<file path="src/rtl/dma_burst_sched.sv">
// DMA burst scheduler: splits a descriptor into AXI-legal read and write bursts
// (4 KB and max-burst bounded) and tracks outstanding write responses.
module dma_burst_sched #(
  parameter int DATA_WIDTH      = 512,
  parameter int ADDR_WIDTH      = 32,
  parameter int MAX_BEATS       = 16,
  parameter int MAX_OUTSTANDING = 8,
  localparam int OW             = $clog2(DATA_WIDTH / 8)
) (
  input  logic                  clk,
  input  logic                  rstn,
  input  logic                  dma_go_i,
  input  logic [ADDR_WIDTH-1:0] desc_src_addr_i,
  input  logic [ADDR_WIDTH-1:0] desc_dst_addr_i,
  input  logic [ADDR_WIDTH-1:0] desc_num_bytes_i,
  input  logic                  abort_i,
  output logic                  rd_req_valid_o,
  output logic [ADDR_WIDTH-1:0] rd_req_addr_o,
  output logic [7:0]            rd_req_alen_o,
  output logic [OW-1:0]         rd_req_head_o,
  output logic [OW-1:0]         rd_req_tail_o,
  input  logic                  rd_req_ready_i,
  output logic                  wr_req_valid_o,
  output logic [ADDR_WIDTH-1:0] wr_req_addr_o,
  output logic [7:0]            wr_req_alen_o,
  output logic [OW-1:0]         wr_req_head_o,
  output logic [OW-1:0]         wr_req_tail_o,
  input  logic                  wr_req_ready_i,
  input  logic                  wr_resp_i,
  output logic                  clear_o,
  output logic                  busy_o,
  output logic                  done_o,
  output logic [1:0]            dbg_state_o
);

  localparam int BYTES       = DATA_WIDTH / 8;
  localparam int BURST_BYTES = MAX_BEATS * BYTES;
  localparam int OUT_W       = $clog2(MAX_OUTSTANDING + 1);

  localparam logic [1:0] IDLE  = 2'd0;
  localparam logic [1:0] RUN   = 2'd1;
  localparam logic [1:0] DRAIN = 2'd2;
  localparam logic [1:0] DONE  = 2'd3;

  typedef struct packed {
    logic [ADDR_WIDTH-1:0] chunk;
    logic [7:0]            alen;
    logic [OW-1:0]         head;
    logic [OW-1:0]         tail;
  } burst_t;

  // Next burst from the current address and remaining count.
  function automatic burst_t burst_calc(input logic [ADDR_WIDTH-1:0] addr,
                                        input logic [ADDR_WIDTH-1:0] rem);
    logic [ADDR_WIDTH-1:0] to_4k, to_max, chunk, end_b, beats;
    burst_t b;
    to_4k  = ADDR_WIDTH'(4096) - ADDR_WIDTH'(addr[11:0]);
    to_max = ADDR_WIDTH'(BURST_BYTES) - ADDR_WIDTH'(addr[OW-1:0]);
    chunk  = rem;
    if (to_4k < chunk) chunk = to_4k;
    if (to_max < chunk) chunk = to_max;
    end_b   = ADDR_WIDTH'(addr[OW-1:0]) + chunk;
    beats   = (end_b + ADDR_WIDTH'(BYTES - 1)) >> OW;
    b.chunk = chunk;
    b.alen  = 8'(beats - ADDR_WIDTH'(1));
    b.head  = addr[OW-1:0];
    b.tail  = OW'(ADDR_WIDTH'(0) - end_b);
    return b;
  endfunction

  logic [1:0]            state;
  logic [ADDR_WIDTH-1:0] rd_addr, rd_rem, rd_chunk;
  logic [ADDR_WIDTH-1:0] wr_addr, wr_rem, wr_chunk;
  logic [OUT_W-1:0]      out_cnt;
  burst_t                rd_nxt, wr_nxt;
  logic                  active, go_acc, abort_acc;
  logic                  rd_hs, wr_hs, rd_issue, wr_issue, resp_acc;

  // Request channels: a transfer happens on a rising edge with valid && ready.
  // Once valid is high the fields stay frozen and valid stays high until that
  // transfer; valid then drops for at least one cycle before the next burst.
  assign active    = (state == RUN) || (state == DRAIN);
  assign go_acc    = (state == IDLE) && dma_go_i;
  assign abort_acc = active && abort_i;
  assign rd_hs     = rd_req_valid_o && rd_req_ready_i;
  assign wr_hs     = wr_req_valid_o && wr_req_ready_i;
  assign resp_acc  = wr_resp_i && (out_cnt != '0);
  assign rd_nxt    = burst_calc(rd_addr, rd_rem);
  assign wr_nxt    = burst_calc(wr_addr, wr_rem);
  assign rd_issue  = (state == RUN) && !rd_req_valid_o && (rd_rem != '0);
  assign wr_issue  = (state == RUN) && !wr_req_valid_o && (wr_rem != '0) &&
                     (out_cnt < OUT_W'(MAX_OUTSTANDING));

  // clear_o is combinational so the aligner FIFOs clear in the go/abort cycle.
  assign clear_o     = rstn && (go_acc || abort_acc);
  assign busy_o      = active;
  assign dbg_state_o = state;

  always_ff @(posedge clk or negedge rstn) begin
    if (!rstn) begin
      state  <= IDLE;
      done_o <= 1'b0;
    end else begin
      done_o <= 1'b0;
      case (state)
        IDLE: begin
          if (dma_go_i) state <= (desc_num_bytes_i == '0) ? DONE : RUN;
        end
        RUN: begin
          if (abort_i) state <= IDLE;
          else if ((rd_rem == '0) && (wr_rem == '0)) state <= DRAIN;
        end
        DRAIN: begin
          if (abort_i) state <= IDLE;
          else if (out_cnt == '0) state <= DONE;
        end
        DONE: begin
          done_o <= 1'b1;
          state  <= IDLE;
        end
        default: state <= IDLE;
      endcase
    end
  end

  always_ff @(posedge clk or negedge rstn) begin
    if (!rstn) begin
      rd_addr        <= '0;
      rd_rem         <= '0;
      rd_chunk       <= '0;
      rd_req_valid_o <= 1'b0;
      rd_req_addr_o  <= '0;
      rd_req_alen_o  <= '0;
      rd_req_head_o  <= '0;
      rd_req_tail_o  <= '0;
    end else if (go_acc) begin
      rd_addr        <= desc_src_addr_i;
      rd_rem         <= desc_num_bytes_i;
      rd_req_valid_o <= 1'b0;
    end else if (abort_acc) begin
      rd_addr        <= '0;
      rd_rem         <= '0;
      rd_req_valid_o <= 1'b0;
    end else if (rd_hs) begin
      rd_addr        <= rd_addr + rd_chunk;
      rd_rem         <= rd_rem - rd_chunk;
      rd_req_valid_o <= 1'b0;
    end else if (rd_issue) begin
      rd_chunk       <= rd_nxt.chunk;
      rd_req_valid_o <= 1'b1;
      rd_req_addr_o  <= {rd_addr[ADDR_WIDTH-1:OW], {OW{1'b0}}};
      rd_req_alen_o  <= rd_nxt.alen;
      rd_req_head_o  <= rd_nxt.head;
      rd_req_tail_o  <= rd_nxt.tail;
    end
  end

  always_ff @(posedge clk or negedge rstn) begin
    if (!rstn) begin
      wr_addr        <= '0;
      wr_rem         <= '0;
      wr_chunk       <= '0;
      wr_req_valid_o <= 1'b0;
      wr_req_addr_o  <= '0;
      wr_req_alen_o  <= '0;
      wr_req_head_o  <= '0;
      wr_req_tail_o  <= '0;
    end else if (go_acc) begin
      wr_addr        <= desc_dst_addr_i;
      wr_rem         <= desc_num_bytes_i;
      wr_req_valid_o <= 1'b0;
    end else if (abort_acc) begin
      wr_addr        <= '0;
      wr_rem         <= '0;
      wr_req_valid_o <= 1'b0;
    end else if (wr_hs) begin
      wr_addr        <= wr_addr + wr_chunk;
      wr_rem         <= wr_rem - wr_chunk;
      wr_req_valid_o <= 1'b0;
    end else if (wr_issue) begin
      wr_chunk       <= wr_nxt.chunk;
      wr_req_valid_o <= 1'b1;
      wr_req_addr_o  <= {wr_addr[ADDR_WIDTH-1:OW], {OW{1'b0}}};
      wr_req_alen_o  <= wr_nxt.alen;
      wr_req_head_o  <= wr_nxt.head;
      wr_req_tail_o  <= wr_nxt.tail;
    end
  end

  // Responses with nothing outstanding are dropped so the count cannot wrap.
  always_ff @(posedge clk or negedge rstn) begin
    if (!rstn) begin
      out_cnt <= '0;
    end else if (go_acc || abort_acc) begin
      out_cnt <= '0;
    end else if (wr_hs && !resp_acc) begin
      out_cnt <= out_cnt + OUT_W'(1);
    end else if (resp_acc && !wr_hs) begin
      out_cnt <= out_cnt - OUT_W'(1);
    end
  end

endmodule

</file>
<file path="config.mk">
export PLATFORM = asap7
export DESIGN_NAME = dma_burst_sched
export DESIGN_NICKNAME = d
export VERILOG_FILES = /design/src/rtl/dma_burst_sched.sv
export SDC_FILE = /design/constraint.sdc
export NUM_CORES = 1
export LEC_CHECK = 0
export BUFFER_PORTS_ARGS = -buffer_cell BUFx3_ASAP7_75t_R
export CAP_MARGIN = 20
export CORE_MARGIN = 1.2
export CORE_UTILIZATION = 55
export CORNER = TC
export CTS_CLUSTER_DIAMETER = 30
export DETAILED_ROUTE_END_ITERATION = 10
export GPL_TIMING_DRIVEN = 0
export PLACE_DENSITY = 0.77
export RECOVER_POWER = 25
export SLEW_MARGIN = 5
export SYNTH_ARGS = -nofsm -noshare
export SYNTH_HDL_FRONTEND = slang
export SYNTH_SLANG_ARGS = --single-unit
</file>
<file path="constraint.sdc">
# times in ps, capacitances in fF
create_clock -name clk -period 840 [get_ports clk]
set_input_delay 126 -clock clk [delete_from_list [all_inputs] [get_ports clk]]
set_output_delay 126 -clock clk [all_outputs]
set_load 1 [all_outputs]
</file>
# Word level (Yosys, flattened, before mapping)
# Index checks and enable logic that the tools add are counted.
# totals
regBits	293
output_inout_bits	111
word_cells	123
# classes
addsub	18
order_cmp	5
eq_ne	6
n_mux	35
bitwise_logic	4
n_reduce_logical	36
# op_table
operator	count
2-to-1 mux 32 bit	16
less-than comparator 32 bit	4
logical NOT 32 bit	3
adder 32 bit	2
nonzero test 32 bit	2
subtractor 32 bit	2
adder 14 x 6 -> 14 bit (second input constant)	2
adder 6 x 14 -> 14 bit	2
subtractor 13 x 12 -> 14 bit (first input constant)	2
subtractor 11 x 6 -> 12 bit (first input constant)	2
subtractor 8 x 1 -> 8 bit (second input constant)	2
logical AND 1 bit	14
2-to-1 mux 2 bit	6
2-to-1 mux 4 bit	3
nonzero test 4 bit	3
subtractor 1 x 6 -> 6 bit (first input constant)	2
2-to-1 mux 1 bit	9
nonzero test 3 bit	3
one-hot mux 2 bit (4 select lines)	1
AND reduction 4 bit	2
!= test 3 x 2 -> 1 bit (second input constant)	2
adder 4 x 1 -> 4 bit (second input constant)	1
== test 2 bit (second input constant)	2
logical NOT 1 bit	4
9 further kinds	13

# Longest topological paths before layout
# Gate-level depths: netlist of run 1.
# depth
depth_word	8
mapped_depth	28

# Worst setup path after synthesis of run 1
# OpenSTA, ideal clock, no wires.
# synth_path
path_kind	flip-flop to flip-flop
start	register wr_addr[1]
end	register wr_req_alen_o[3]
setup_time_ps	18.5
arrival_time_ps	922.7
slack_ps	-101.1
path_stages_with_launch	27
cell_sequence	DFFASRHQNx1 -> AND5x2 -> BUFx6f -> AND2x2 -> XNOR2x2 -> OA22x2 -> AO222x2 -> AO32x1 -> OAI21x1 -> AOI21x1 -> OA31x2 -> OR3x1 -> AND2x2 -> AO21x1 -> BUFx2 -> FAx1 -> INVx1 -> AO21x1 -> OR3x1 -> OA211x2 -> MAJx2 -> XNOR2x1 -> OR3x1 -> AOI211x1 -> AND3x1 -> OA211x2 -> AND2x4
# synth_via
elab_chain_len	8
# synth_rtl
item	line	rtl
from (decl)	73	logic [ADDR_WIDTH-1:0] wr_addr, wr_rem, wr_chunk;
from (signal assigned)	169	wr_addr <= desc_dst_addr_i;
from (signal assigned)	177	wr_addr <= wr_addr + wr_chunk;
subtractor 13 x 12 -> 14 bit	57	to_4k = ADDR_WIDTH'(4096) - ADDR_WIDTH'(addr[11:0]);
less-than comparator 32 bit	60	if (to_4k < chunk) chunk = to_4k;
2-to-1 mux 32 bit	60	
less-than comparator 32 bit	61	if (to_max < chunk) chunk = to_max;
2-to-1 mux 32 bit	61	
adder 6 x 14 -> 14 bit *	62	end_b = ADDR_WIDTH'(addr[OW-1:0]) + chunk;
adder 14 x 6 -> 14 bit *	63	beats = (end_b + ADDR_WIDTH'(BYTES - 1)) >> OW;
subtractor 8 x 1 -> 8 bit *	65	b.alen = 8'(beats - ADDR_WIDTH'(1));
to (signal assigned)	184	wr_req_alen_o <= wr_nxt.alen;
to (decl)	25	output logic [7:0] wr_req_alen_o,
# Mark *: on every way between the ends. The rest lies on a longest branch, timed or not.
# A chain may end at the register's enable or synchronous reset.

# Final worst setup path of run 1
# layout_path
start	register wr_addr[2]
end	register wr_req_alen_o[1]
# Same word-level chain as after synthesis.

==> results by group, run 1 <==
Finish
  – Multi-input gate area: 157 µm²
  – Final net count: 2752
  – Register Area: 92.9 µm²
  – Final core occ: 0.650
  – Ratio of cells with drive above 1 in the final layout: 0.369
  – Diode count: 0
  – Fillcell total: 2571
  – Most common cell after layout, fill and taps aside: BUFx3
  – Most frequent cells in the layout: BUFx3, INVx1, DFFASRHQNx1, TIEHIx1, AO21x1
  – Area grow syn2layout: 17.1%

Synthesis
  – Post-synthesis sequential area ratio: 0.340
  – Synthesized cell area: 273 µm²
  – Largest area contributor in the netlist: DFFASRHQNx1
  – Synth top area cells: DFFASRHQNx1, OA21x2, AO21x1
  – #FFs+latches synth: 245
  – Predominant post-synthesis flop cell: DFFASRHQNx1
  – Syn_area_per_cell: 0.131 µm²
  – Yosys Warn Count: 1
  – Asr flop ratio synth: 1.00
  – Post-Synthesis Cells: 2093
  – Post-synth cell types: 52
  – Area share of the largest cell type after synthesis: 0.340

Die
  – Chip width: 24.7 µm
  – # rows: 82
  – Io pins: 214
  – Die Span Y: 24.7 µm
  – Initial Util: 0.555
  – Core area: 493 µm²
  – Die ar.: 610 µm²

Placed design
  – Gpl congestion: 0.616
  – DPL Wire Length: 5930 µm
  – IO buf count: 200

Global route
  – Grt total ovfl: 0
  – GRT Util Overall: 0.149
  – Number of global-route vias before repair: 20400
  – Largest net degree at the start of global routing: 101
  – First-pass GRT wire length: 11600 µm

Clock tree
  – CTS tree: done
  – # hold bufs at CTS: 0
  – Total CTS buffers: 16
  – CTS max path bufs: 3
  – Clk slew on worst S/H paths: 19 ps
  – Clock latency on the worst-skew pair: 88 ps
  – H-tree depth: 1
  – Sink Count: 245
  – Root Driver: BUFx8

STA
  – Final Hold Viols: 0
  – Max Slew Vio Count: 251
  – Fmax: 1130 MHz
  – WHS: 56.7 ps
  – Clock skew: 8.82 ps
  – Worst setup margin: -42.9 ps
  – Period utilisation layout: 1.05
  – Final min period: 883 ps
  – RSZ-0062 raised after global routing: true
  – Slew @ Worst Pin: 529 ps
  – Max transition margin: -0.652
  – Final setup fails: 8

Pwr
  – Leakage power: 241 nW
  – Max VDD drop: 5.77 mV
  – Pwr dens: 10700 nW/µm²

Detailed routing
  – Vias per cell: 8.39
  – Number of detailed-route iterations in the first pass: 4
  – Routed via count: 23600
  – DRC: 0
  – Final wirelength: 7890 µm
  – Detailed Route Iter0 Violations: 677
  – M3 WL: 3670 µm
  – DR WL M4: 1460 µm
  – Wl on M2: 2530 µm
  – Drt wl/cell: 2.81 µm
  – Detail Route Antenna Nets: 0

Min path
  – Hold depth: 1
  – Worst Hold Launch: wr_req_alen_o[0]$_DFFE_PN0P_
  – Worst hold endpoint: wr_req_alen_o[0]$_DFFE_PN0P_
  – Worst hold path type: reg -> reg

Status
  – Status: finished with violations
  – Failing checks: max-slew violations, negative setup slack

Worst setup path
  – Crit-path most repeated cell: OR3x1
  – CP Max Fanout: 5
  – R2R Path Start: wr_addr[2]$_DFFE_PN0P_
  – Setup CP Type: reg -> reg
  – Startpoint Class: flop
  – R2r setup slk: -43 ps
  – R2R cell count: 26
  – Worst EP required: 907 ps
  – FF-to-FF End: wr_req_alen_o[1]$_DFFE_PN0P_
  – CP arrival: 950 ps
  – Max stage delay cell, worst path: DFFASRHQNx1
  – Setup crit end kind: flop
  – Max incr delay on CP: 64 ps

Job
  – Max cap viols: 0
## registers in the layout, summed over array words and instances (netlist names), 4 cells and up
register and flops:
rd_req_head_o 6, rd_req_alen_o 5, wr_req_head_o 6, wr_req_tail_o 6, wr_rem 32, rd_req_tail_o 6
rd_addr 32, wr_req_addr_o 26, wr_addr 32, wr_chunk 11, rd_chunk 11, rd_rem 32
out_cnt 4, rd_req_addr_o 26, wr_req_alen_o 5
## stage by stage
step | instance area, µm² | cells | setup slack, ps | power, mW | setup TNS [ps]
finish | 320 | 2807 | -42.9 | 3.41 | -174
global placement | 307 | 2712 | -135 | 2.97 | -891
global route | 320 | 2807 | -56.7 | 3.51 | -306
floorplan | 285 | 2348 | -78.3 | 2.62 | -331
detailed placement | 308 | 2715 | -144 | 3.01 | -995
CTS | 320 | 2793 | -32.6 | 3.34 | -109
## repair_timing
item | CTS | global route
pin swaps | 42 | 20
setup endpoints to repair | 13 | 10
gates resized for setup | 19 | 7
setup buffers | 54 | 16
## cell families (layout without fill, tap and decap cells)
family | after synthesis | after routing | synth area share
other | 2 | 257 | 0.000320
AND/OR/NAND/NOR | 583 | 583 | 0.199
flip-flops | 245 | 245 | 0.340
XOR/XNOR | 109 | 109 | 0.0644
adder cells (fa/ha/maj) | 84 | 84 | 0.0438
AO/OA/AOI/OAI | 641 | 641 | 0.263
buffers and inverters | 429 | 724 | 0.0897
## Yosys cell counts, types with 10 or more instances
library cell  number
OR2x2             26
OA21x2           163
AND2x2            62
OR4x1             20
AO221x1           13
AND4x1            32
AOI21x1           34
AOI22x1           48
OA211x2           37
AND3x1            69
NOR2x1            58
MAJx2             71
BUFx2            151
AO21x1           178
INVx1            258
AO32x1            76
NAND2x1          135
XNOR2x2           79
DFFASRHQNx1      245
XOR2x2            22
OAI21x1           38
OR3x1            140
AOI211x1          19
OR5x1             10
FAx1              13
## power by group
| part | switching [mW] | total, mW | internal (mW) |
|---|---|---|---|
| clock network | 0.131 | 0.269 | 0.138 |
| registers | 0.121 | 0.684 | 0.563 |
| logic | 1.25 | 2.46 | 1.21 |
| total | 1.50 | 3.41 | 1.91 |
## layout make-up
class,count,area share
multi-input combinational,1417,0.490
sequential,245,0.290
timing repair buffer,273,0.0752
buffer,167,0.0411
inverter,259,0.0355
tie,257,0.0351
clock buffer,19,0.0168
tap,164,0.0149
clock inverter,6,0.00164
## worst max path at each step
stage / start / to / slack (ps) / depth (start not counted)
after floorplan: wr_addr[1]$_DFFE_PN0P_ / wr_req_alen_o[3]$_DFFE_PN0P_ / -78 / 26
after global placement: wr_addr[1]$_DFFE_PN0P_ / wr_req_alen_o[3]$_DFFE_PN0P_ / -135 / 26
after detailed placement: wr_addr[1]$_DFFE_PN0P_ / wr_req_alen_o[3]$_DFFE_PN0P_ / -144 / 26
after CTS: wr_addr[2]$_DFFE_PN0P_ / wr_req_alen_o[1]$_DFFE_PN0P_ / -33 / 26
after global routing: wr_addr[2]$_DFFE_PN0P_ / wr_req_alen_o[1]$_DFFE_PN0P_ / -57 / 26
final: wr_addr[2]$_DFFE_PN0P_ / wr_req_alen_o[1]$_DFFE_PN0P_ / -43 / 26
## per-layer routing
| layer | up-vias | GRT usage | share of wire |
|---|---|---|---|
| M1 | 8076 | - | - |
| M2 | 12700 | 0.357 | 0.32 |
| M3 | 2467 | 0.289 | 0.47 |
| M4 | 258 | 0.0577 | 0.18 |
| M5 | 4 | 0.0267 | 0.028 |
| M6 | 0 | 0 | 0.00013 |
| M7 | - | 0 | 0 |
## worst max-delay path, delay by kind of cell, from the launching register on
| kind | cells | cell delay (ps) |
|---|---|---|
| and+or+nand+nor | 6 | 177 |
| buffers and inverters | 3 | 73 |
| adders and majority gates | 2 | 66 |
| AOI/OAI and AO/OA | 12 | 386 |
| DFF | 1 | 64 |
| xor gates and xnor gates | 3 | 94 |
(Power assumes the default switching activity.)
==> run 2: changes to the inputs <==
Settings changed: BUFFER_PORTS_ARGS -buffer_cell BUFx3_ASAP7_75t_R to unset, CORE_MARGIN 1.2 to 1.5, CORE_UTILIZATION 55 to 58, DONT_BUFFER_PORTS set to 1, PLACE_DENSITY 0.77 to 0.76.
==> run 2 against run 1 <==
Compared with the run above:
- the run ends with max-capacitance violations, max-slew violations, negative setup slack unresolved
- register-to-register slack got worse by 11 ps
- clock skew rose by 0.35 ps
- highest routed layer is now M7
- global-route usage fell by 0.15 points
- utilization rose by 0.52 points
- non-clock buffer count fell by 202
- critical endpoint is now wr_req_alen_o[3]$_DFFE_PN0P_
==> results by group, run 2 (same netlist as run 1, synthesis figures left out) <==
Finish
  – Ratio of cells with drive above 1 in the final layout: 0.316
  – Fillcell total: 2536
  – Most common cell after layout, fill and taps aside: INVx1
  – Final net count: 2550
  – Multi-input gate area: 157 µm²
  – Design area: 303 µm²
  – Most frequent cells in the layout: INVx1, DFFASRHQNx1, TIEHIx1
  – Final std cells w/o fill: 2600
  – Diode count: 0
  – Area grow syn2layout: 10.7%
  – Register Area: 92.9 µm²

Worst setup path
  – Max incr delay on CP: 72 ps
  – Setup CP Type: reg -> reg
  – Setup crit end kind: flop
  – CP Max Fanout: 7
  – CP bufs+invs: 3
  – Startpoint Class: flop
  – Worst EP required: 909 ps
  – CP arrival: 962 ps
  – Worst path top cell family by delay: compound AO/OA/AOI/OAI gates
  – Max stage delay cell, worst path: DFFASRHQNx1

Detailed routing
  – Drt wl/cell: 3.01 µm
  – Routed via count: 22600
  – DRC: 0
  – Vias per cell: 8.68
  – Number of detailed-route iterations in the first pass: 7
  – Final wirelength: 7830 µm
  – Detailed Route Iter0 Violations: 743
  – Detail Route Antenna Nets: 0

STA
  – Max Slew Vio Count: 152
  – Final min period: 894 ps
  – Final Hold Viols: 0
  – Fmax: 1120 MHz
  – RSZ-0062 raised after global routing: true
  – Clock skew: 9.17 ps
  – Max transition margin: -1.55
  – Slew @ Worst Pin: 815 ps
  – Worst setup margin: -53.5 ps
  – Period utilisation layout: 1.06
  – Final setup fails: 7

Clock tree
  – CTS tree: done
  – Clock latency on the worst-skew pair: 89 ps
  – CTS max path bufs: 3
  – Sink Count: 245
  – Clk slew on worst S/H paths: 17 ps
  – Root Driver: BUFx8
  – Total CTS buffers: 16
  – H-tree depth: 1
  – # hold bufs at CTS: 0

Die
  – Die ar.: 611 µm²
  – Chip width: 24.7 µm
  – Die Span Y: 24.7 µm
  – Io pins: 214
  – Initial Util: 0.592
  – # rows: 79
  – Core area: 462 µm²

Job
  – Max cap viols: 1

Global route
  – GRT Util Overall: 0.147
  – Grt total ovfl: 0
  – First-pass GRT wire length: 11400 µm
  – Largest net degree at the start of global routing: 247
  – Number of global-route vias before repair: 19500

Min path
  – Worst hold path type: in -> async

Pwr
  – Max VDD drop: 6.32 mV
  – Pwr dens: 10900 nW/µm²
  – Total chip power: 3.29 mW
  – Leakage power: 220 nW

Status
  – Failing checks: max-capacitance violations, max-slew violations, negative setup slack
  – Status: finished with violations

Placed design
  – Gpl congestion: 0.622
  – IO buf count: 0
  – DPL Wire Length: 5880 µm
  – Area after DPL: 289 µm²
  – Inst Count DP: 2506
## run 2: cell types whose count changed in the layout (fill, tap and decap cells not counted), moves of 2 or more
cell,previous run,this run
BUFx3,276,74
BUFx10,0,3
BUFx6f,14,16
INVx4,4,0
## run 2: path summary, 6_finish.rpt
check / start / to / slack, ps / depth (start not counted)
max in group asynchronous: rstn / wr_req_tail_o[4]$_DFFE_PN0P_ / 427 / 1
max: wr_addr[2]$_DFFE_PN0P_ / wr_req_alen_o[3]$_DFFE_PN0P_ / -54 / 26
min in group clk: desc_dst_addr_i[4] / wr_addr[4]$_DFFE_PN0P_ / 44 / 2
max reg2reg: wr_addr[2]$_DFFE_PN0P_ / wr_req_alen_o[3]$_DFFE_PN0P_ / -54 / 26
min reg2reg: rd_req_valid_o$_DFFE_PN0P_ / rd_req_valid_o$_DFFE_PN0P_ / 60 / 1
min: rstn / wr_req_head_o[5]$_DFFE_PN0P_ / 15 / 0
## run 2: layer usage
| layer | wire length (µm) | vias to the layer above | GRT usage |
|---|---|---|---|
| M5 | 273 | 6 | 0.0307 |
| M6 | 0 | 2 | 0 |
| M3 | 3570 | 2360 | 0.281 |
| M7 | 1 | - | 0 |
| M1 | - | 7674 | - |
| M4 | 1550 | 238 | 0.0720 |
| M2 | 2430 | 12300 | 0.343 |
## run 2: layout make-up
| cell class | count | area share |
|---|---|---|
| Buffer | 168 | 0.0438 |
| Multi-Input combinational cell | 1417 | 0.517 |
| Clock buffer | 23 | 0.0200 |
| Inverter | 259 | 0.0376 |
| Clock inverter | 3 | 0.000867 |
| Tie cell | 257 | 0.0372 |
| Timing Repair Buffer | 70 | 0.0212 |
| Tap cell | 158 | 0.0152 |
| Sequential cell | 245 | 0.307 |
## run 2: worst register-to-register path: cells and delay by family (launching register included)
kind,cells,stage delay (ps)
AOI/OAI and AO/OA,12,381
adders and majority gates,2,63
xor gates and xnor gates,2,68
and+or+nand+nor,7,211
buffers and inverters,3,79
DFF,1,72
## run 2: through the flow
step                      hold WS (ps)  setup WS (ps)  TNS, ps   util
after floorplan                   55.3          -78.3     -331      -
after global placement            56.8           -136     -900  0.626
after detailed placement          58.5           -146     -997  0.626
after CTS                         23.3          -37.7     -129  0.652
after global routing              11.4          -64.7     -347  0.655
final                             15.2          -53.5     -229  0.655
## run 2: repair_timing
item / CTS / global route
endpoints found under the setup margin: 13 / 11
setup buffers: 53 / 15
resized for setup: 18 / 4
gates cloned: 1 / 0
pin swaps: 32 / 21
## run 2: where the power goes
group / internal, mW / switching, mW / total [mW]
clock network: 0.152 / 0.129 / 0.281
logic: 1.11 / 1.21 / 2.33
registers: 0.564 / 0.121 / 0.685
==> run 3: changes to the inputs <==
Settings changed: CORE_UTILIZATION 58 to 30, PLACE_DENSITY 0.76 to 0.45.
==> run 3 against run 2 <==
Compared with the run above:
- the flow still finishes with violations (max-capacitance violations, max-slew violations, negative setup slack)
- largest cell class unchanged
- fmax shrank 1.7%
- first-iteration DRC count shrank 32%
- via count decreased by 1.5%
- sequential share of layout area decreased by 0.36 points
- cell count grew 4.6%
- worst hold slack better by 26 ps
- largest power group unchanged
- clock-buffer cell count up 3
- worst setup slack lost 16 ps
- die area up 80%
- sequential power is essentially flat
- critical endpoint is now wr_req_alen_o[1]$_DFFE_PN0P_
- non-clock buffer count fell by 4
==> results by group, run 3 (same netlist as run 1, synthesis figures left out) <==
Pwr
  – Max VDD drop: 2.40 mV
  – Leakage power: 219 nW
  – Pwr dens: 10900 nW/µm²
  – Total chip power: 3.34 mW

Finish
  – Final net count: 2548
  – Register Area: 92.9 µm²
  – Multi-input gate area: 156 µm²
  – Ratio of cells with drive above 1 in the final layout: 0.315
  – Diode count: 0
  – Final core occ: 0.339
  – Fillcell total: 4556
  – Most common cell after layout, fill and taps aside: INVx1
  – Most frequent cells in the layout: INVx1, DFFASRHQNx1, TIEHIx1
  – Area grow syn2layout: 12.0%

Clock tree
  – CTS tree: done
  – Clk slew on worst S/H paths: 16 ps
  – CTS max path bufs: 3
  – Total CTS buffers: 18
  – Clock latency on the worst-skew pair: 94 ps
  – H-tree depth: 1
  – Root Driver: BUFx8
  – Sink Count: 245

STA
  – Max Slew Vio Count: 211
  – Max transition margin: -0.706
  – Final TNS setup: -277 ps
  – Period utilisation layout: 1.08
  – Clock skew: 9.06 ps
  – Slew @ Worst Pin: 546 ps
  – Final Hold Viols: 0
  – Fmax: 1100 MHz
  – Worst setup margin: -69.1 ps
  – Final min period: 909 ps
  – WHS: 41.5 ps
  – RSZ-0062 raised after global routing: true
  – Final setup fails: 7

Detailed routing
  – Detail Route Antenna Nets: 0
  – Number of detailed-route iterations in the first pass: 5
  – Vias per cell: 8.17
  – DRC: 0
  – Detailed Route Iter0 Violations: 504
  – Routed via count: 22200
  – Drt wl/cell: 3.39 µm
  – Final wirelength: 9230 µm

Worst setup path
  – CP arrival: 981 ps
  – R2r setup slk: -69 ps
  – Setup crit end kind: flop
  – Startpoint Class: flop
  – CP Launch Point: wr_addr[3]$_DFFE_PN0P_
  – Worst EP required: 912 ps
  – CP Max Fanout: 6
  – Setup CP Type: reg -> reg
  – R2R Path Start: wr_addr[3]$_DFFE_PN0P_

Min path
  – Worst Hold Launch: dma_go_i
  – Worst hold path type: in -> reg

Die
  – Chip width: 33.2 µm
  – # rows: 111
  – Io pins: 214
  – Die Span Y: 33.2 µm
  – Initial Util: 0.303
  – Die ar.: 1100 µm²
  – Core area: 903 µm²

Placed design
  – IO buf count: 0
  – Gpl congestion: 0.588
  – DPL Wire Length: 6950 µm

Status
  – Failing checks: max-capacitance violations, max-slew violations, negative setup slack
  – Status: finished with violations

Global route
  – First-pass GRT wire length: 12900 µm
  – Number of global-route vias before repair: 19100
  – GRT Util Overall: 0.0961
  – Grt total ovfl: 0
  – Largest net degree at the start of global routing: 125

Job
  – Max cap viols: 2
run 3: worst max-delay path, cell delays in order, from the launching register on:
cell,delay (ps)
DFFASRHQNx1,60
BUFx6f,22
AND5x2,47
BUFx6f,24
AND2x4,20
XNOR2x2,38
OA22x2,26
AO222x2,40
AO32x1,40
OAI21x1,40
AOI21x1,20
OA31x2,44
OR3x1,44
AND2x2,26
AO21x2,29
FAx1,33
INVx1,19
AO21x1,23
OR3x1,26
OA211x2,37
MAJx2,32
XNOR2x1,24
OR3x1,41
AOI211x1,32
BUFx3,30
XOR2x2,29
NAND2x1,11
OA21x2,24
run 3: path summary, 6_finish.rpt:
check	endpoint	depth (start not counted)
setup / recovery	wr_req_alen_o[1]$_DFFE_PN0P_	27
hold / removal	dbg_state_o[0]$_DFFE_PN0P_	2
setup reg to reg	wr_req_alen_o[1]$_DFFE_PN0P_	27
min in group asynchronous	wr_req_alen_o[1]$_DFFE_PN0P_	1
max in group asynchronous	rd_req_addr_o[12]$_DFFE_PN0P_	3
hold reg to reg	wr_req_alen_o[0]$_DFFE_PN0P_	1
run 3: power by group:
| group | switching, mW | total (mW) | internal, mW |
|---|---|---|---|
| Clock | 0.141 | 0.304 | 0.163 |
| Sequential | 0.119 | 0.682 | 0.564 |
| Combinational | 1.24 | 2.36 | 1.12 |
| Total | 1.50 | 3.34 | 1.84 |
run 3: layout make-up:
| cell class | count | area share |
|---|---|---|
| multi-input combinational | 1417 | 0.511 |
| sequential | 245 | 0.303 |
| buffer | 167 | 0.0429 |
| inverter | 259 | 0.0371 |
| tie | 257 | 0.0367 |
| tap | 278 | 0.0265 |
| clock buffer | 26 | 0.0212 |
| timing repair buffer | 67 | 0.0197 |
| clock inverter | 4 | 0.00148 |
run 3: per-stage QoR:
stage | instances | cell area (µm²) | worst slack, ps
after global routing | 2720 | 306 | -90.8
final | 2720 | 306 | -69.1
after floorplan | 2348 | 285 | -78.3
after global placement | 2626 | 293 | -148
after detailed placement | 2628 | 294 | -149
after CTS | 2707 | 306 | -71.4
run 3: repair_timing:
item                                    4_1_cts  5_1_grt
resized for setup                            16        6
gates cloned                                  1        0
setup buffers                                50       13
hold endpoints to repair                      0        0
hold buffers                                  0        0
endpoints found under the setup margin       13       11
pin swaps                                    37       44
run 3: routing by layer:
metal | vias to the layer above | track usage | wire (µm)
M1 | 7670 | - | -
M2 | 12900 | 0.230 | 3680
M3 | 1450 | 0.181 | 4150
M4 | 202 | 0.0371 | 1030
M5 | 6 | 0.0243 | 360
M6 | 2 | 0 | 7
M7 | - | 0 | 0
